This run uses the ASAP7 PDK with modified .lib files. The gates' delay, capacitance and power values were changed, so the results differ from those of the original ASAP7. The other PDK files (.lef, .gds, wire RC) are unchanged.

### src/rtl/lvds_echo_buffer.sv
// Echo stage: pulls words from the LVDS receive dequeue port, buffers them in a small FIFO,
// optionally scrambles them, and returns them to the transmit side while checking sequence order.
module lvds_echo_buffer #(
    parameter int          DEPTH     = 8,
    parameter int          AW        = 3,
    parameter logic [31:0] XOR_MASK  = 32'h0000_0000,
    parameter bit          CHECK_SEQ = 1'b1
) (
    input  logic        CLK,
    input  logic        RST,
    input  logic [31:0] rx_data,
    input  logic        rx_rdy,
    output logic        rx_en,
    output logic [31:0] tx_data,
    input  logic        tx_rdy,
    output logic        tx_en,
    output logic [15:0] echo_count,
    output logic        seq_err,
    output logic [7:0]  led
);
    localparam logic [AW:0] FULL_CNT = (AW+1)'(DEPTH);

    logic [31:0]   mem [DEPTH];
    logic [AW-1:0] wr_ptr, rd_ptr;
    logic [AW:0]   count;
    logic          full, empty;

    assign full    = (count == FULL_CNT);
    assign empty   = (count == '0);
    assign rx_en   = rx_rdy & ~full & ~RST;
    assign tx_en   = tx_rdy & ~empty & ~RST;
    assign tx_data = mem[rd_ptr] ^ XOR_MASK;
    assign led     = {seq_err, full, empty, echo_count[4:0]};

    // Storage is deliberately left unreset; only the pointers define what is valid.
    always_ff @(posedge CLK) begin
        if (rx_en)
            mem[wr_ptr] <= rx_data;
    end

    always_ff @(posedge CLK) begin
        if (RST) begin
            wr_ptr     <= '0;
            rd_ptr     <= '0;
            count      <= '0;
            echo_count <= '0;
        end else begin
            if (rx_en)
                wr_ptr <= wr_ptr + AW'(1);
            if (tx_en) begin
                rd_ptr     <= rd_ptr + AW'(1);
                echo_count <= echo_count + 16'd1;
            end
            case ({rx_en, tx_en})
                2'b10:   count <= count + (AW+1)'(1);
                2'b01:   count <= count - (AW+1)'(1);
                default: count <= count;
            endcase
        end
    end

    generate
        if (CHECK_SEQ) begin : g_seq
            typedef enum logic {S_IDLE, S_TRACK} seq_state_t;
            seq_state_t  state, state_nxt;
            logic [31:0] expected, expected_nxt;
            logic        err_r, err_nxt;

            always_ff @(posedge CLK) begin
                if (RST) begin
                    state    <= S_IDLE;
                    expected <= '0;
                    err_r    <= 1'b0;
                end else begin
                    state    <= state_nxt;
                    expected <= expected_nxt;
                    err_r    <= err_nxt;
                end
            end

            // Every accepted word becomes the new baseline, so one bad word flags once.
            always_comb begin
                state_nxt    = state;
                expected_nxt = expected;
                err_nxt      = err_r;
                if (rx_en) begin
                    state_nxt    = S_TRACK;
                    expected_nxt = rx_data + 32'd1;
                    if (state == S_TRACK && rx_data != expected)
                        err_nxt = 1'b1;
                end
            end

            assign seq_err = err_r;
        end else begin : g_noseq
            assign seq_err = 1'b0;
        end
    endgenerate
endmodule
### config.mk
export PLATFORM = asap7
export DESIGN_NAME = lvds_echo_buffer
export DESIGN_NICKNAME = d
export VERILOG_FILES = /design/src/rtl/lvds_echo_buffer.sv
export SDC_FILE = /design/constraint.sdc
export NUM_CORES = 1
export LEC_CHECK = 0
export BC_NLDM_LIB_FILES = /design/modified/asap7sc7p5t_AO_RVT_FF_nldm_211120.lib /design/modified/asap7sc7p5t_INVBUF_RVT_FF_nldm_220122.lib /design/modified/asap7sc7p5t_OA_RVT_FF_nldm_211120.lib /design/modified/asap7sc7p5t_SIMPLE_RVT_FF_nldm_211120.lib /design/modified/asap7sc7p5t_SEQ_RVT_FF_nldm_220123.lib
export BUFFER_PORTS_ARGS = -buffer_cell BUFx4_ASAP7_75t_R
export CORE_MARGIN = 1
export CORE_UTILIZATION = 30
export CORNER = BC
export DETAILED_ROUTE_END_ITERATION = 12
export SYNTH_ARGS = -nofsm -noshare
export SYNTH_HDL_FRONTEND = slang
export SYNTH_SLANG_ARGS = --single-unit
### constraint.sdc
# times in ps, capacitances in fF
create_clock -name CLK -period 260 [get_ports CLK]
set_clock_uncertainty 20 [all_clocks]
set_input_delay 39 -clock CLK [delete_from_list [all_inputs] [get_ports CLK]]
set_output_delay 39 -clock CLK [all_outputs]
set_load 0.5 [all_outputs]
### asap7_excerpts/config.mk
# Some lines of asap7/config.mk
# A value set with ?= is a default, which the design's own settings replace.
export DONT_USE_CELLS          = *x1p*_ASAP7* *xp*_ASAP7*
export DONT_USE_CELLS          += SDF* ICG*
export IO_PLACER_H             ?= M4
export IO_PLACER_V             ?= M5
export MIN_ROUTING_LAYER       ?= M2
export MIN_CLK_ROUTING_LAYER   ?= M4
export MAX_ROUTING_LAYER       ?= M7
### asap7_excerpts/tech.lef
# Some lines of asap7/lef/asap7_tech_1x_201209.lef
LAYER M2
  TYPE ROUTING ;
  DIRECTION HORIZONTAL ;
  WIDTH 0.018 ;
  PITCH 0.045 0.036 ;
END M2
LAYER M3
  TYPE ROUTING ;
  DIRECTION VERTICAL ;
  PITCH 0.036 ;
  WIDTH 0.018 ;
END M3
LAYER M4
  TYPE ROUTING ;
  DIRECTION HORIZONTAL ;
  PITCH 0.048 ;
  WIDTH 0.024 ;
END M4
LAYER M5
  TYPE ROUTING ;
  DIRECTION VERTICAL ;
  PITCH 0.048 ;
  WIDTH 0.024 ;
END M5
LAYER M6
  TYPE ROUTING ;
  DIRECTION HORIZONTAL ;
  PITCH 0.064 ;
  WIDTH 0.032 ;
END M6
LAYER M7
  TYPE ROUTING ;
  DIRECTION VERTICAL ;
  PITCH 0.064 ;
  WIDTH 0.032 ;
  TYPE ROUTING ;
  DIRECTION VERTICAL ;
END M7
# Some lines of asap7/lef/asap7sc7p5t_28_R_1x_220121a.lef
SITE asap7sc7p5t
  CLASS CORE ;
  SIZE 0.054 BY 0.270 ;
END asap7sc7p5t
### asap7_excerpts/setRC.tcl
# Some lines of asap7/setRC.tcl
# Resistance in kohm and capacitance in fF, per um of wire. Final timing uses extracted values instead.
set_layer_rc -layer M2 -resistance 4.62311E-02 -capacitance 1.84542E-01
set_layer_rc -layer M3 -resistance 3.63251E-02 -capacitance 1.53955E-01
set_layer_rc -layer M4 -resistance 2.03083E-02 -capacitance 1.89434E-01
set_layer_rc -layer M5 -resistance 1.93005E-02 -capacitance 1.71593E-01
set_layer_rc -layer M6 -resistance 1.18619E-02 -capacitance 1.76146E-01
set_layer_rc -layer M7 -resistance 1.25311E-02 -capacitance 1.47030E-01
set_wire_rc -signal -resistance 3.23151E-02 -capacitance 1.73323E-01
set_wire_rc -clock -resistance 5.13971E-02 -capacitance 1.44549E-01
### asap7_excerpts/modified/cells.lib
/* Modified .lib (not the original ASAP7 values) */
/* Excerpt of the modified library that the flow read. Cells: for some kinds of gate, the type with
   the most total area after synthesis (run 1). It also covers part of the worst setup path after
   synthesis (run 1). Some of that path's arcs have their delay table, with only the index points
   near the path's slews and loads. Of an arc's conditions, only those that set its delay on the
   path are kept. The other tables are samples, cut to their first index points. All files have the
   units and conditions of the first. Other cells, attributes and tables are omitted. */
/* /design/modified/asap7sc7p5t_AO_RVT_FF_nldm_211120.lib (modified) */
library (asap7sc7p5t_AO_RVT_FF_nldm_211120) {
  delay_model : table_lookup;
  capacitive_load_unit (1,ff);
  leakage_power_unit : "1pW";
  time_unit : "1ps";
  voltage_unit : "1V";
  nom_voltage : 0.77;
  lu_table_template (delay_template_7x7_x1) {
    variable_1 : input_net_transition;
    variable_2 : total_output_net_capacitance;
  }
  power_lut_template (power_template_7x7_x1) {
    variable_1 : input_transition_time;
    variable_2 : total_output_net_capacitance;
  }
  cell (AO21x1_ASAP7_75t_R) {
    area : 0.08748;
    leakage_power () {
      value : 53.3098;
    }
    pin (Y) {
      direction : output;
      function : "(A1 * A2) + (B)";
      timing () {
        related_pin : "A2";
        timing_sense : positive_unate;
        timing_type : combinational;
        cell_rise (delay_template_7x7_x1) {
          index_1 ("10, 20");
          index_2 ("0.72, 1.44, 2.88, 5.76");
          values ( \
            "12.5334, 14.5967, 18.3013, 25.3096", \
            "14.5084, 16.6222, 20.3529, 27.3132" \
          );
        }
      }
      internal_power () {
        related_pin : "B";
        when : "(!A1 * !A2)";
        rise_power (power_template_7x7_x1) {
          index_1 ("5, 10, 20");
          index_2 ("0.72, 1.44");
          values ( \
            "0.123317, 0.129119", \
            "0.117396, 0.12217", \
            "0.113929, 0.118256" \
          );
        }
      }
    }
    pin (A1) {
      direction : input;
      capacitance : 0.79981;
    }
    pin (A2) {
      direction : input;
      capacitance : 0.818083;
    }
    pin (B) {
      direction : input;
      capacitance : 0.818457;
    }
  }
}
/* /design/modified/asap7sc7p5t_INVBUF_RVT_FF_nldm_220122.lib (modified) */
library (asap7sc7p5t_INVBUF_RVT_FF_nldm_211120) {
  lu_table_template (delay_template_7x7_x1) {
    variable_1 : input_net_transition;
    variable_2 : total_output_net_capacitance;
  }
  cell (BUFx2_ASAP7_75t_R) {
    area : 0.0729;
    leakage_power () {
      value : 55.6663;
    }
    pin (Y) {
      direction : output;
      function : "A";
      timing () {
        related_pin : "A";
        timing_sense : positive_unate;
        timing_type : combinational;
        cell_rise (delay_template_7x7_x1) {
          index_1 ("5, 10, 20, 40");
          index_2 ("2.88, 5.76, 11.52, 23.04");
          values ( \
            "12.7225, 16.1674, 22.6858, 35.4999", \
            "14.0128, 17.4598, 23.977, 36.7876", \
            "16.2962, 19.7345, 26.2508, 39.0704", \
            "19.4746, 22.9242, 29.5026, 42.3279" \
          );
        }
      }
    }
    pin (A) {
      direction : input;
      capacitance : 0.813629;
    }
  }
  cell (INVx1_ASAP7_75t_R) {
    area : 0.04374;
    leakage_power () {
      value : 43.0534;
    }
    pin (Y) {
      direction : output;
      function : "!A";
      timing () {
        related_pin : "A";
        timing_sense : negative_unate;
        timing_type : combinational;
        cell_rise (delay_template_7x7_x1) {
          index_1 ("5, 10, 20");
          index_2 ("1.44, 2.88, 5.76");
          values ( \
            "6.18182, 9.51658, 16.094", \
            "7.632, 10.9517, 17.5634", \
            "10.0525, 13.9846, 20.5998" \
          );
        }
      }
    }
    pin (A) {
      direction : input;
      capacitance : 0.929854;
    }
  }
}
/* /design/modified/asap7sc7p5t_OA_RVT_FF_nldm_211120.lib (modified) */
library (asap7sc7p5t_OA_RVT_FF_nldm_211120) {
  lu_table_template (delay_template_7x7_x1) {
    variable_1 : input_net_transition;
    variable_2 : total_output_net_capacitance;
  }
  cell (OA21x2_ASAP7_75t_R) {
    area : 0.10206;
    leakage_power () {
      value : 88.7947;
    }
    pin (Y) {
      direction : output;
      function : "(A1 * B) + (A2 * B)";
      timing () {
        related_pin : "A1";
        timing_sense : positive_unate;
        timing_type : combinational;
        cell_rise (delay_template_7x7_x1) {
          index_1 ("5, 10");
          index_2 ("1.44, 2.88");
          values ( \
            "13.2553, 15.4", \
            "14.4939, 16.6391" \
          );
        }
      }
    }
    pin (A1) {
      direction : input;
      capacitance : 0.655458;
    }
    pin (A2) {
      direction : input;
      capacitance : 0.687399;
    }
    pin (B) {
      direction : input;
      capacitance : 0.6745;
    }
  }
}
/* /design/modified/asap7sc7p5t_SIMPLE_RVT_FF_nldm_211120.lib (modified) */
library (asap7sc7p5t_SIMPLE_RVT_FF_nldm_250407) {
  lu_table_template (delay_template_7x7) {
    variable_1 : input_net_transition;
    variable_2 : total_output_net_capacitance;
  }
  power_lut_template (power_template_7x7) {
    variable_1 : input_transition_time;
    variable_2 : total_output_net_capacitance;
  }
  cell (AND2x2_ASAP7_75t_R) {
    area : 0.08748;
    cell_leakage_power : 60.3171;
    leakage_power () {
      value : 60.3171;
    }
    pin (Y) {
      direction : output;
      function : "(A * B)";
      timing () {
        related_pin : "A";
        timing_sense : positive_unate;
        timing_type : combinational;
        cell_rise (delay_template_7x7) {
          index_1 ("10, 20, 40");
          index_2 ("1.44, 2.88");
          values ( \
            "12.0415, 13.9725", \
            "13.3861, 15.3274", \
            "15.3201, 17.2997" \
          );
        }
      }
    }
    pin (A) {
      direction : input;
      capacitance : 0.791738;
    }
    pin (B) {
      direction : input;
      capacitance : 0.807815;
    }
  }
  cell (FAx1_ASAP7_75t_R) {
    area : 0.20412;
    cell_leakage_power : 94.5295;
    leakage_power () {
      value : 94.5295;
    }
    pin (CON) {
      direction : output;
      function : "(!A * !B) + (!A * !CI) + (!B * !CI)";
      timing () {
        related_pin : "CI";
        timing_sense : negative_unate;
        timing_type : combinational;
        when : "(A * !B)";
        cell_fall (delay_template_7x7) {
          index_1 ("5, 10");
          index_2 ("0.72, 1.44, 2.88");
          values ( \
            "9.5606, 12.2056, 17.3816", \
            "10.8216, 13.4872, 18.6876" \
          );
        }
      }
    }
    pin (SN) {
      direction : output;
      function : "(A * B * !CI) + (A * !B * CI) + (!A * B * CI) + (!A * !B * !CI)";
    }
    pin (A) {
      direction : input;
      capacitance : 2.14544;
    }
    pin (B) {
      direction : input;
      capacitance : 2.35408;
    }
    pin (CI) {
      direction : input;
      capacitance : 1.73385;
    }
  }
  cell (NAND2x1_ASAP7_75t_R) {
    area : 0.08748;
    cell_leakage_power : 62.7996;
    leakage_power () {
      value : 62.7996;
    }
    pin (Y) {
      direction : output;
      function : "(!A) + (!B)";
      timing () {
        related_pin : "A";
        timing_sense : negative_unate;
        timing_type : combinational;
        cell_rise (delay_template_7x7) {
          index_1 ("5, 10, 20");
          index_2 ("0.72, 1.44, 2.88");
          values ( \
            "7.28964, 9.17177, 12.8303", \
            "8.83034, 10.7237, 14.4072", \
            "11.5566, 13.8094, 17.6382" \
          );
        }
      }
      internal_power () {
        related_pin : "B";
        rise_power (power_template_7x7) {
          index_1 ("5, 10");
          index_2 ("0.72, 1.44, 2.88");
          values ( \
            "0.199424, 0.218035, 0.235063", \
            "0.181886, 0.198033, 0.216814" \
          );
        }
      }
    }
    pin (A) {
      direction : input;
      capacitance : 1.40267;
    }
    pin (B) {
      direction : input;
      capacitance : 1.40471;
    }
  }
  cell (NOR2x1_ASAP7_75t_R) {
    area : 0.08748;
    cell_leakage_power : 28.8999;
    leakage_power () {
      value : 28.8999;
    }
    pin (Y) {
      direction : output;
      function : "(!A * !B)";
      timing () {
        related_pin : "A";
        timing_sense : negative_unate;
        timing_type : combinational;
        cell_rise (delay_template_7x7) {
          index_1 ("5, 10, 20");
          index_2 ("0.72, 1.44");
          values ( \
            "4.39324, 5.61638", \
            "5.18236, 6.44454", \
            "6.199, 7.70387" \
          );
        }
      }
    }
    pin (A) {
      direction : input;
      capacitance : 1.39448;
    }
    pin (B) {
      direction : input;
      capacitance : 1.41336;
    }
  }
  cell (OR3x1_ASAP7_75t_R) {
    area : 0.08748;
    cell_leakage_power : 69.1664;
    leakage_power () {
      value : 69.1664;
    }
    pin (Y) {
      direction : output;
      function : "(A) + (B) + (C)";
    }
    pin (A) {
      direction : input;
      capacitance : 0.751749;
    }
    pin (B) {
      direction : input;
      capacitance : 0.705165;
    }
    pin (C) {
      direction : input;
      capacitance : 0.743208;
    }
  }
  cell (OR4x1_ASAP7_75t_R) {
    area : 0.10206;
    pin (Y) {
      direction : output;
      function : "(A) + (B) + (C) + (D)";
      timing () {
        related_pin : "B";
        timing_sense : positive_unate;
        timing_type : combinational;
        cell_rise (delay_template_7x7) {
          index_1 ("10, 20, 40");
          index_2 ("1.44, 2.88, 5.76");
          values ( \
            "13.1668, 16.8114, 23.9057", \
            "15.2384, 18.913, 26.0256", \
            "17.8627, 21.5369, 28.6984" \
          );
        }
      }
    }
    pin (A) {
      direction : input;
      capacitance : 0.755469;
    }
    pin (B) {
      direction : input;
      capacitance : 0.705692;
    }
    pin (C) {
      direction : input;
      capacitance : 0.704184;
    }
    pin (D) {
      direction : input;
      capacitance : 0.725009;
    }
  }
  cell (XNOR2x2_ASAP7_75t_R) {
    area : 0.16038;
    cell_leakage_power : 143.559;
    leakage_power () {
      value : 143.559;
    }
    pin (Y) {
      direction : output;
      function : "(A * B) + (!A * !B)";
      timing () {
        related_pin : "A";
        timing_sense : non_unate;
        timing_type : combinational;
        cell_rise (delay_template_7x7) {
          index_1 ("5, 10, 20");
          index_2 ("1.44, 2.88");
          values ( \
            "13.0632, 14.4917", \
            "13.7911, 15.223", \
            "15.0651, 16.4952" \
          );
        }
      }
    }
    pin (A) {
      direction : input;
      capacitance : 1.40691;
    }
    pin (B) {
      direction : input;
      capacitance : 1.31864;
    }
  }
}
/* /design/modified/asap7sc7p5t_SEQ_RVT_FF_nldm_220123.lib (modified) */
library (asap7sc7p5t_SEQ_RVT_FF_nldm_220123) {
  lu_table_template (delay_template_7x7) {
    variable_1 : input_net_transition;
    variable_2 : total_output_net_capacitance;
  }
  power_lut_template (passive_power_template_7x1) {
    variable_1 : input_transition_time;
  }
  cell (DFFHQNx1_ASAP7_75t_R) {
    area : 0.2916;
    leakage_power () {
      value : 117.544;
    }
    pin (QN) {
      direction : output;
      function : "IQN";
      timing () {
        related_pin : "CLK";
        timing_sense : non_unate;
        timing_type : rising_edge;
        cell_rise (delay_template_7x7) {
          index_1 ("5, 10");
          index_2 ("5.76, 11.52");
          values ( \
            "46.4846, 60.847", \
            "47.8884, 62.2626" \
          );
        }
      }
    }
    pin (CLK) {
      direction : input;
      capacitance : 0.699493;
      internal_power () {
        when : "(!D * !QN)";
        fall_power (passive_power_template_7x1) {
          index_1 ("5, 10");
          values ( \
            "0.70804, 0.702325" \
          );
        }
      }
    }
    pin (D) {
      direction : input;
      capacitance : 0.832609;
    }
    ff (IQN,IQNN) {
      clocked_on : "CLK";
      next_state : "!D";
    }
  }
}
# results with the modified .lib
Use of the excerpt's cells after synthesis (run 1)
{"cell": "DFFHQNx1", "n": 319, "total_area_um2": 93.020}
{"cell": "AO21x1", "n": 209, "total_area_um2": 18.283}
{"cell": "NAND2x1", "n": 200, "total_area_um2": 17.496}
{"cell": "NOR2x1", "n": 165, "total_area_um2": 14.434}
{"cell": "OA21x2", "n": 133, "total_area_um2": 13.574}
{"cell": "XNOR2x2", "n": 66, "total_area_um2": 10.585}
{"cell": "BUFx2", "n": 116, "total_area_um2": 8.456}
{"cell": "INVx1", "n": 128, "total_area_um2": 5.599}
{"cell": "OR3x1", "n": 41, "total_area_um2": 3.587}
{"cell": "AND2x2", "n": 28, "total_area_um2": 2.449}
{"cell": "OR4x1", "n": 14, "total_area_um2": 1.429}
{"cell": "FAx1", "n": 1, "total_area_um2": 0.204}
{"cell": "other types (22)", "n": 320, "total_area_um2": 37.573}
{"cell": "total", "n": 1740, "total_area_um2": 226.690}

Cell delays on the worst setup path before layout (run 1)
No wires, ideal clock.
{"block": "synth_path_start", "path_kind": "reg-to-reg", "launch_clk_at_ps": 0.0}
{"cell": "DFFHQNx1", "pins": "CLK->QN", "edges": "rise->rise", "in_slew_ps": 0.0, "load_cap_fF": 5.94, "cell_delay_ps": 45.5, "t_out_ps": 45.5}
{"cell": "AND3x2", "pins": "A->Y", "edges": "rise->rise", "in_slew_ps": 38.7, "load_cap_fF": 4.10, "cell_delay_ps": 25.5, "t_out_ps": 71.0}
{"cell": "AO21x1", "pins": "A2->Y", "edges": "rise->rise", "in_slew_ps": 14.5, "load_cap_fF": 2.22, "cell_delay_ps": 17.5, "t_out_ps": 88.5}
{"cell": "BUFx2", "pins": "A->Y", "edges": "rise->rise", "in_slew_ps": 15.0, "load_cap_fF": 7.76, "cell_delay_ps": 20.9, "t_out_ps": 109.4}
{"cell": "BUFx2", "pins": "A->Y", "edges": "rise->rise", "in_slew_ps": 21.8, "load_cap_fF": 9.52, "cell_delay_ps": 24.3, "t_out_ps": 133.6}
{"cell": "AND2x2", "pins": "A->Y", "edges": "rise->rise", "in_slew_ps": 26.2, "load_cap_fF": 1.73, "cell_delay_ps": 14.4, "t_out_ps": 148.0}
{"cell": "FAx1", "pins": "CI->CON", "edges": "rise->fall", "in_slew_ps": 7.4, "load_cap_fF": 0.93, "cell_delay_ps": 10.9, "t_out_ps": 159.0}
{"cell": "INVx1", "pins": "A->Y", "edges": "fall->rise", "in_slew_ps": 19.4, "load_cap_fF": 2.53, "cell_delay_ps": 12.9, "t_out_ps": 171.8}
{"cell": "OR4x1", "pins": "B->Y", "edges": "rise->rise", "in_slew_ps": 16.8, "load_cap_fF": 2.28, "cell_delay_ps": 16.7, "t_out_ps": 188.6}
{"cell": "AND4x1", "pins": "D->Y", "edges": "rise->rise", "in_slew_ps": 15.0, "load_cap_fF": 0.81, "cell_delay_ps": 17.7, "t_out_ps": 206.3}
{"cell": "AO21x1", "pins": "B->Y", "edges": "rise->rise", "in_slew_ps": 8.5, "load_cap_fF": 0.83, "cell_delay_ps": 10.7, "t_out_ps": 216.9}
{"block": "synth_capture", "arrival_time_ps": 216.9, "t_required_ps": 226.3, "path_slack_ps": 9.4}

# results with the modified .lib
==> results of run 1 <==
[worst paths after layout]
kind,start,endpoint,slack (ps),depth (start not counted)
worst max-delay path,flip-flop,tx_data[26],-35,7
worst min register to register,g_seq.expected[7],g_seq.expected[7],15,1
worst min-delay path,RST,g_seq.expected[13],5,4
worst max register to register,count[2],mem[7][28],13,8
[cells by family (layout without fill, tap and decap cells)]
group | Yosys count | in the layout | share of synthesized area
AO/OA/AOI/OAI | 518 | 518 | 0.235
XOR/XNOR | 68 | 68 | 0.0481
adder cells (fa/ha/maj) | 1 | 1 | 0.000900
buffers and inverters | 289 | 434 | 0.0897
flip-flops | 319 | 319 | 0.410
AND/OR/NAND/NOR | 545 | 545 | 0.216
[per-layer routing]
metal | GRT usage | vias to the layer above | share of wire
M1 | - | 6034 | -
M2 | 0.183 | 8747 | 0.42
M3 | 0.149 | 824 | 0.48
M4 | 0.0201 | 62 | 0.092
M5 | 0.00855 | 0 | 0.015
M6 | 0 | 0 | 0
M7 | 0 | - | 0
[state kept, by name (all words and copies together), names as in the netlist, named ones only]
| name | count |
|---|---|
| g_seq.expected | 32 |
| mem | 256 |
| g_seq.state | 1 |
| echo_count | 16 |
| seq_err | 1 |
| count | 4 |
| wr_ptr | 3 |
| rd_ptr | 3 |
[layout by cell type, fill, tap and decap left out, types with 66 or more instances in the layout]
master      n
INVx1     126
NOR2x1    165
XNOR2x2    66
BUFx2      92
NAND2x1   188
OA211x2    99
OA21x2    133
BUFx4      84
DFFHQNx1  313
AO21x1    209
[report_power, final]
part           switching, uW  internal, uW  leakage, uW
clock                    907           683      0.00473
sequential               306          2260       0.0355
combinational            621           828       0.0972
total                   1830          3770        0.138
[critical path, delay by kind of cell (launching register included)]
kind / cells / cell delay [ps]
AO/OA/AOI/OAI: 2 / 34
buffers and inverters: 3 / 51
flip-flops: 1 / 52
AND/OR/NAND/NOR: 2 / 26
[timing repair]
item                                    4_1_cts  5_1_grt
hold buffers                                 91        0
hold endpoints to repair                    291        0
gates resized for setup                      77       42
gates cloned                                 11        7
endpoints found under the setup margin       33       34
pin swaps                                    18       26
setup buffers                                17        5
[cell type report]
cell class                 instances  share of cell area
clock buffer                      20              0.0211
clock inverter                     9             0.00571
inverter                         130              0.0227
multi-input combinational       1132               0.443
sequential                       319               0.361
tap                              253              0.0286
timing repair buffer             275               0.118
[through the flow]
stage	hold slack, ps	instances	TNS [ps]
detailed placement	14.9	1981	0
finish	5.19	2138	-955
CTS	0.0975	2128	-1008
global placement	14.7	1981	0
global route	1.63	2138	-1148
floorplan	14.0	1740	0
==> out/metrics.yaml, run 1 <==
io-pin-count: 95
ir_drop_mv: 11.4
grt_max_degree: 39
wl_per_cell_um: 2.59
synthToLayoutAreaGrowth_pct: 13.7
vias: 15667
wl_m3_mm: 2.63
finalHoldViolCount: 0
max_clock_freq_mhz: 3390
async_flop_share: 0
seq_area_frac_synth: 0.410
drtAntennaViolNets: 0
ys_seq_elements: 319
dieArea_sq_um: 870
die-width_um: 29.5
multi_input_area_sq_um: 114
synth_ff_type: "DFFHQNx1"
drt-vias-per-instance: 7.33
synth_top_area_cell: "DFFHQNx1"
grt_overflow: 0
post-place-ws_ps: 23.5
slew_headroom: 0.689
ff_latch_area_sq_um: 93.1
power_density_mw_per_mm2: 21800
m4WireLength_um: 512
netlist_top_cells_area: "DFFHQNx1, AO21x1, NAND2x1, NOR2x1, OA21x2"
syn_nets: 1777
synth.top_cell.area_share: 0.410
rows: 101
start_util: 0.303
syn_area_sq_um: 227
cts.sinks: 319
grt_pass1_wl_mm: 8.09
wl_m2_mm: 2.31
io_buffers: 94
setup_violations: 32
fin_util: 0.345
status: "complete, but fails checks"
drv_cap: 0
failed_checks: "setup timing"
num-fill-cells: 3376
cp-start-kind: "flip-flop"
fin_ws_ps: -34.8
cts_tree: "done"
antennaDiodeCount: 0
worst_pin_slew_ps: 99.4
syn_inst: 1740
slowest_stage: "DFFHQNx3"
cp.arrival_ps: 236
clock_path_buffers: 3
dpl-instance-area_sq_um: 235
worstSkewPairLatency_ps: 63
synth_warnings: 1
hp-class: "in2reg"
gp_congestion: 0.555
slew_viol_final: 0
grt_pass1_vias: 13811
first_iter_violations: 264
total_power_uw: 5610
synth_area_per_cell_sq_um: 0.130
critical_path_class: "reg2out"
place_hpwl_mm: 3.45
end_kind: "output port"
timing.final.crit_share: 1.13
drc: 0
fp.coreArea_sq_um: 748
numCtsBuffers: 17
timing.critical_path.cells: "BUFx6f, BUFx12f, NAND2x1, OA211x2, OR3x1, OA21x2, BUFx4"
rsz0062_at_grt: "yes"
synthMostInstantiatedCell: "DFFHQNx1"
wl_mm: 5.54
finalNetCount: 1912
final.min_clock_period_ps: 295
power_leakage_uw: 0.138
fin_area_sq_um: 258
synth_common_cells: "DFFHQNx1, AO21x1, NAND2x1"
die_h_um: 29.5
grt_usage: 0.0742
first_pass_iters: 3
yosysUniqueCellTypes: 34
drive_gt1_frac: 0.371
cp_max_fo: 10
htreeDepth: 1
required_ps: 201
cts.reportedPaths.clkPinSlew_ps: 15
cts-root-buf: "BUFx8"
max_stage_delay_ps: 52
(Power assumes the default switching activity.)
==> run 2: changes to the inputs <==
==> constraint.sdc (replaced) <==
# times in ps, capacitances in fF
create_clock -name CLK -period 270 [get_ports CLK]
set_clock_uncertainty 20 [all_clocks]
set_input_delay 40.5 -clock CLK [delete_from_list [all_inputs] [get_ports CLK]]
set_output_delay 40.5 -clock CLK [all_outputs]
set_load 0.5 [all_outputs]
# results with the modified .lib
==> out/metrics.yaml, run 2 (synthesis results as in run 1) <==
status: "complete, but fails checks"
failed_checks: "setup timing"
final.min_clock_period_ps: 292
dieArea_sq_um: 870  # unchanged
dpl-instance-area_sq_um: 235  # -0.27%
cts.sinks: 319  # unchanged
drt-vias-per-instance: 7.37  # +0.61%
slew_headroom: 0.669  # -0.0199
final_common_cell: "DFFHQNx1"
power_leakage_uw: 0.135  # -1.7%
final.setup.tns_ps: -608  # +347 ps
grt_overflow: 0  # unchanged
io_buffers: 94  # unchanged
power.switching_uw: 1660  # -9.3%
finalHoldViolCount: 0  # unchanged
first_pass_iters: 4  # +1
grt_usage: 0.0693  # -0.00491
die-width_um: 29.5  # unchanged
regMostFlops: "mem"
cp.arrival_ps: 232  # -4 ps
r2r_start: "count[0]"
ff_latch_area_sq_um: 93.1  # about the same
seqPwrFrac: 0.477  # +0.019
rsz0062_at_grt: "yes"
wl_mm: 5.33  # -3.7%
start_util: 0.303  # unchanged
largest_reg_flops: 256  # unchanged
gp_congestion: 0.532  # -4.0%
htreeDepth: 1  # unchanged
hp-start: "rx_data[18]"
fin_ws_ps: -22.3  # +12.5 ps
hp-class: "in2reg"
holdWs_ps: 3.89  # -1.30 ps
clock_path_buffers: 3  # unchanged
clock_power_share: 0.256  # -0.028
cts.reportedPaths.clkPinSlew_ps: 17  # +2 ps
fp.coreArea_sq_um: 748  # unchanged
timing.final.crit_share: 1.08
place_hpwl_mm: 3.14  # -9.0%
cts_tree: "done"
worstSkewPairLatency_ps: 60  # -3 ps
max_clock_freq_mhz: 3420
grt_pass1_wl_mm: 7.70  # -4.9%
ir_drop_mv: 8.64  # -24%
io-pin-count: 95  # unchanged
rows: 101  # unchanged
p_sw_frac: 0.320  # -0.00748
end_kind: "output port"
fin_area_sq_um: 254  # -1.3%
post-place-ws_ps: 21.3  # -2.17 ps
grt_pass1_vias: 13688  # -0.89%
cp-start-kind: "flip-flop"
drc: 0  # unchanged
slew_viol_final: 0  # unchanged
drv_cap: 0  # unchanged
cp_max_fo: 22  # +12
wl_per_cell_um: 2.52  # -2.5%
numCtsBuffers: 15  # -2
power_density_mw_per_mm2: 20500  # -6.0%
worst_pin_slew_ps: 106  # +6.36 ps
die_h_um: 29.5  # unchanged
finalNetCount: 1889  # -1.2%
reg_top3: "mem: 256 flops, g_seq.expected: 32 flops, echo_count: 16 flops"
vias: 15571  # -0.61%
grt_max_degree: 57  # +46%
first_iter_violations: 260  # -1.5%
antennaDiodeCount: 0  # unchanged
final_cell_mix: "DFFHQNx1, AO21x1, NAND2x1"
synthToLayoutAreaGrowth_pct: 12.3
required_ps: 210  # +8 ps
critical_path_class: "reg2out"
cts-root-buf: "BUFx8"
p_comb_frac: 0.266  # +0.008
num-fill-cells: 3329  # -1.4%
p_int_uw: 3540  # -6.2%
multi_input_area_sq_um: 114  # +0.26%
drive_gt1_frac: 0.364  # -0.00719
drtAntennaViolNets: 0  # unchanged
fin_util: 0.340  # -0.00435
setup_violations: 32  # unchanged
==> run 2: cell types whose count changed in the layout (fill, tap and decap cells not counted), sizes merged <==
cell / change
INV: -4
BUF: -20
CKINVDC: -2
==> run 2: layout make-up <==
class	count	area share
multi-input cells	1132	0.450
flip-flops and latches	319	0.366
repair buffers	254	0.112
well taps	253	0.0290
inverters	130	0.0229
clock buffers	21	0.0197
clock inverters	3	0.00103
==> run 2: power by group through the flow <==
stage                     combinational (uW)  sequential (uW)  clock, uW
after floorplan                         1040             2510          0
after global placement                  1260             2530          0
after detailed placement                1260             2530          0
after CTS                               1330             2470       1350
after global routing                    1450             2500       1390
final                                   1390             2480       1330
==> run 2: final timing paths <==
path,endpoint,cells after the start,slack [ps]
max,tx_data[12],6,-22
min,g_seq.expected[18],4,4
max reg2reg,count[2],9,27
min reg2reg,g_seq.expected[8],1,15
==> run 2: per-layer routing <==
layer	global-route usage	routed length [um]	vias to the layer above
M3	0.134	2450	799
M5	0.00744	54	0
M6	0	0	0
M4	0.0177	526	66
M1	-	-	5985
M7	0	0	-
M2	0.179	2300	8721
==> run 2: timing repair <==
item                                   in CTS  in global routing
setup buffers                               6                  5
pin swaps                                   1                 28
setup endpoints to repair                  33                 32
resized for setup                          20                 58
hold buffers                               90                  0
cloned                                      4                 13
endpoints found under the hold margin     290                  0
==> run 2: critical path, cell delays in order, from the launching register on <==
cell      delay [ps]
DFFHQNx3          52
BUFx12f           19
BUFx6f            14
OA211x2           27
OR3x1             19
OA21x2            12
BUFx4             15
==> run 2: metrics by stage <==
stage,total power [uW],instances
3_5_place_dp,3790,1971
4_1_cts,5150,2095
6_report,5200,2112
5_1_grt,5340,2112
3_3_place_gp,3790,1971
2_1_floorplan,3550,1740
==> run 3: changes to the inputs <==
--- a/config.mk
+++ b/config.mk
@@ -6,11 +6,11 @@
 export NUM_CORES = 1
 export LEC_CHECK = 0
 export BC_NLDM_LIB_FILES = /design/modified/asap7sc7p5t_AO_RVT_FF_nldm_211120.lib /design/modified/asap7sc7p5t_INVBUF_RVT_FF_nldm_220122.lib /design/modified/asap7sc7p5t_OA_RVT_FF_nldm_211120.lib /design/modified/asap7sc7p5t_SIMPLE_RVT_FF_nldm_211120.lib /design/modified/asap7sc7p5t_SEQ_RVT_FF_nldm_220123.lib
-export BUFFER_PORTS_ARGS = -buffer_cell BUFx4_ASAP7_75t_R
 export CORE_MARGIN = 1
 export CORE_UTILIZATION = 30
 export CORNER = BC
 export DETAILED_ROUTE_END_ITERATION = 12
+export DONT_BUFFER_PORTS = 1
 export SYNTH_ARGS = -nofsm -noshare
 export SYNTH_HDL_FRONTEND = slang
 export SYNTH_SLANG_ARGS = --single-unit
# results with the modified .lib
==> out/metrics.yaml, run 3 (synthesis results as in run 1) <==
r2r_start: "count[0]"
power_leakage_uw: 0.132  # -2.0%
final.min_clock_period_ps: 287  # -5.55 ps
grt_overflow: 0  # unchanged
slew_headroom: 0.708  # +0.0386
reg2reg_slack_ps: 28  # about the same
r2r_end: "mem[3][27]"
final_common_cell: "DFFHQNx1"
power_density_mw_per_mm2: 20800  # +1.9%
max_stage_delay_ps: 49  # -3 ps
status: "complete, but fails checks"
synthToLayoutAreaGrowth_pct: 11.2
largest_reg_flops: 256  # unchanged
final_cell_mix: "DFFHQNx1, AO21x1, NAND2x1"
cp_num_buf_inv: 3  # unchanged
first_iter_violations: 291  # +12%
fin_util: 0.337  # -0.00327
io-pin-count: 95  # unchanged
wl_mm: 5.42  # +1.6%
worstSkewPairLatency_ps: 63  # +3 ps
slowest_stage: "DFFHQNx3"
die_h_um: 29.5  # unchanged
timing.critical_path.cells: "BUFx12f, BUFx6f, BUFx24, NAND2x1, OA211x2, OR3x1, OA21x2"
worst_pin_slew_ps: 93.4  # -12.3 ps
grt_usage: 0.0718  # +0.00246
p_sw_frac: 0.318  # -0.00198
regMostFlops: "mem"
antennaDiodeCount: 0  # unchanged
wl_m2_mm: 2.20  # -4.3%
ir_drop_mv: 9.24  # +6.9%
critical_path_class: "reg2out"
holdWs_ps: 4.10  # +0.204 ps
max_clock_freq_mhz: 3490  # +1.9%
vias: 15725  # +0.99%
io_buffers: 0  # -100%
finalNetCount: 1896  # +0.37%
reg_top3: "mem: 256 flops, g_seq.expected: 32 flops, echo_count: 16 flops"
wl_per_cell_um: 2.55  # +1.1%
seqPwrFrac: 0.471  # -0.006
timing.final.crit_share: 1.06  # -0.0206
clock_power_share: 0.285  # +0.029
grt_max_degree: 56  # -1.8%
fp.coreArea_sq_um: 748  # unchanged
finalHoldViolCount: 0  # unchanged
hold_end: "count[3]"
cp-start-kind: "flip-flop"
cts.reportedPaths.clkPinSlew_ps: 16  # about the same
gp_congestion: 0.524  # -1.6%
wl_m3_mm: 2.47  # +0.73%
setup_violations: 32  # unchanged
required_ps: 210  # about the same
failed_checks: "setup timing"
drive_gt1_frac: 0.362  # -0.00195
end_kind: "output port"
drv_cap: 0  # unchanged
clock_path_buffers: 3  # unchanged
hp-class: "in2reg"
first_pass_iters: 4  # unchanged
hold_depth: 5  # +1
htreeDepth: 1  # unchanged
dieArea_sq_um: 870  # unchanged
p_int_uw: 3580  # +1.2%
start_util: 0.303  # unchanged
critical_path.top_delay_family: "flip-flops"
grt_pass1_wl_mm: 7.87  # +2.3%
rows: 101  # unchanged
numCtsBuffers: 16  # +1
p_comb_frac: 0.244  # -0.022
cts-root-buf: "BUFx8"
drc: 0  # unchanged
cts.sinks: 319  # unchanged
rsz0062_at_grt: "yes"
drtAntennaViolNets: 0  # unchanged
fin_ws_ps: -16.7  # +5.55 ps
cts_tree: "done"
grt_pass1_vias: 13733  # +0.33%
num-fill-cells: 3286  # -1.3%
hp-start: "tx_rdy"
place_hpwl_mm: 3.12  # -0.64%
m4WireLength_um: 670  # +27%
cp_max_fo: 6  # -73%
drt-vias-per-instance: 7.41  # +0.51%
cp.arrival_ps: 226  # -6 ps
die-width_um: 29.5  # unchanged
r2r_cells: 8  # -1
slew_viol_final: 0  # unchanged
power.switching_uw: 1670  # +0.30%
run 3: changes by cell type in the layout (fill, tap and decap cells not counted), sizes merged:
cell / delta
BUF: +9
CKINVDC: +1
run 3: timing repair:
item                       CTS  global route
hold endpoints to repair   303             0
gates resized for setup     23            26
cloned                      10             7
pin swaps                   13            13
setup endpoints to repair   32            32
setup buffers               11             6
hold buffers               182             0
run 3: worst max-delay path by stage:
stage                   start          end  slack, ps  cells past startpoint
floorplan            count[0]     count[2]         19                     10
global placement     count[0]     count[2]         30                      9
detailed placement   count[0]     count[2]         29                      9
CTS                 flip-flop  tx_data[21]        -16                      7
global route        flip-flop   tx_data[5]        -23                      7
finish              flip-flop  tx_data[22]        -17                      7
run 3: power groups by stage:
| stage | Sequential [uW] | Combinational (uW) | Clock, uW |
|---|---|---|---|
| after global placement | 2530 | 1070 | 0 |
| final | 2480 | 1280 | 1500 |
| after detailed placement | 2530 | 1080 | 0 |
| after CTS | 2470 | 1270 | 1510 |
| after global routing | 2490 | 1340 | 1560 |
| after floorplan | 2510 | 1040 | 0 |
run 3: cell type report:
cell class              instances  area, sq um  share of cell area
multi-input cells            1132          114               0.452
flip-flops and latches        319         93.1               0.369
repair buffers                260         25.2               0.100
well taps                     253         7.38              0.0293
clock buffers                  24         6.05              0.0240
inverters                     130         5.79              0.0230
clock inverters                 4        0.583             0.00231
run 3: worst register-to-register path, stage delays in order, from the launching register on:
cell	delay, ps
DFFHQNx1	50
AND3x2	19
AO211x2	24
INVx2	17
AND4x2	38
BUFx6f	26
NOR2x1	17
AO21x1	15
BUFx2	11
run 3: layer usage:
metal / up-vias / global-route usage / part of all wire
M1: 6002 / - / -
M2: 8721 / 0.181 / 0.41
M3: 917 / 0.139 / 0.46
M4: 85 / 0.0225 / 0.12
M5: 0 / 0.00827 / 0.014
M6: 0 / 0 / 0
M7: - / 0 / 0
run 3: stage by stage:
| stage | setup slack, ps | cells | setup TNS (ps) | total power [uW] | cell area (sq um) |
|---|---|---|---|---|---|
| floorplan | 19.4 | 1740 | 0 | 3550 | 227 |
| global placement | 30.2 | 1879 | 0 | 3600 | 225 |
| detailed placement | 29.1 | 1879 | 0 | 3610 | 225 |
| CTS | -16.3 | 2110 | -377 | 5250 | 249 |
| global route | -22.9 | 2122 | -594 | 5390 | 252 |
| finish | -16.7 | 2122 | -392 | 5250 | 252 |
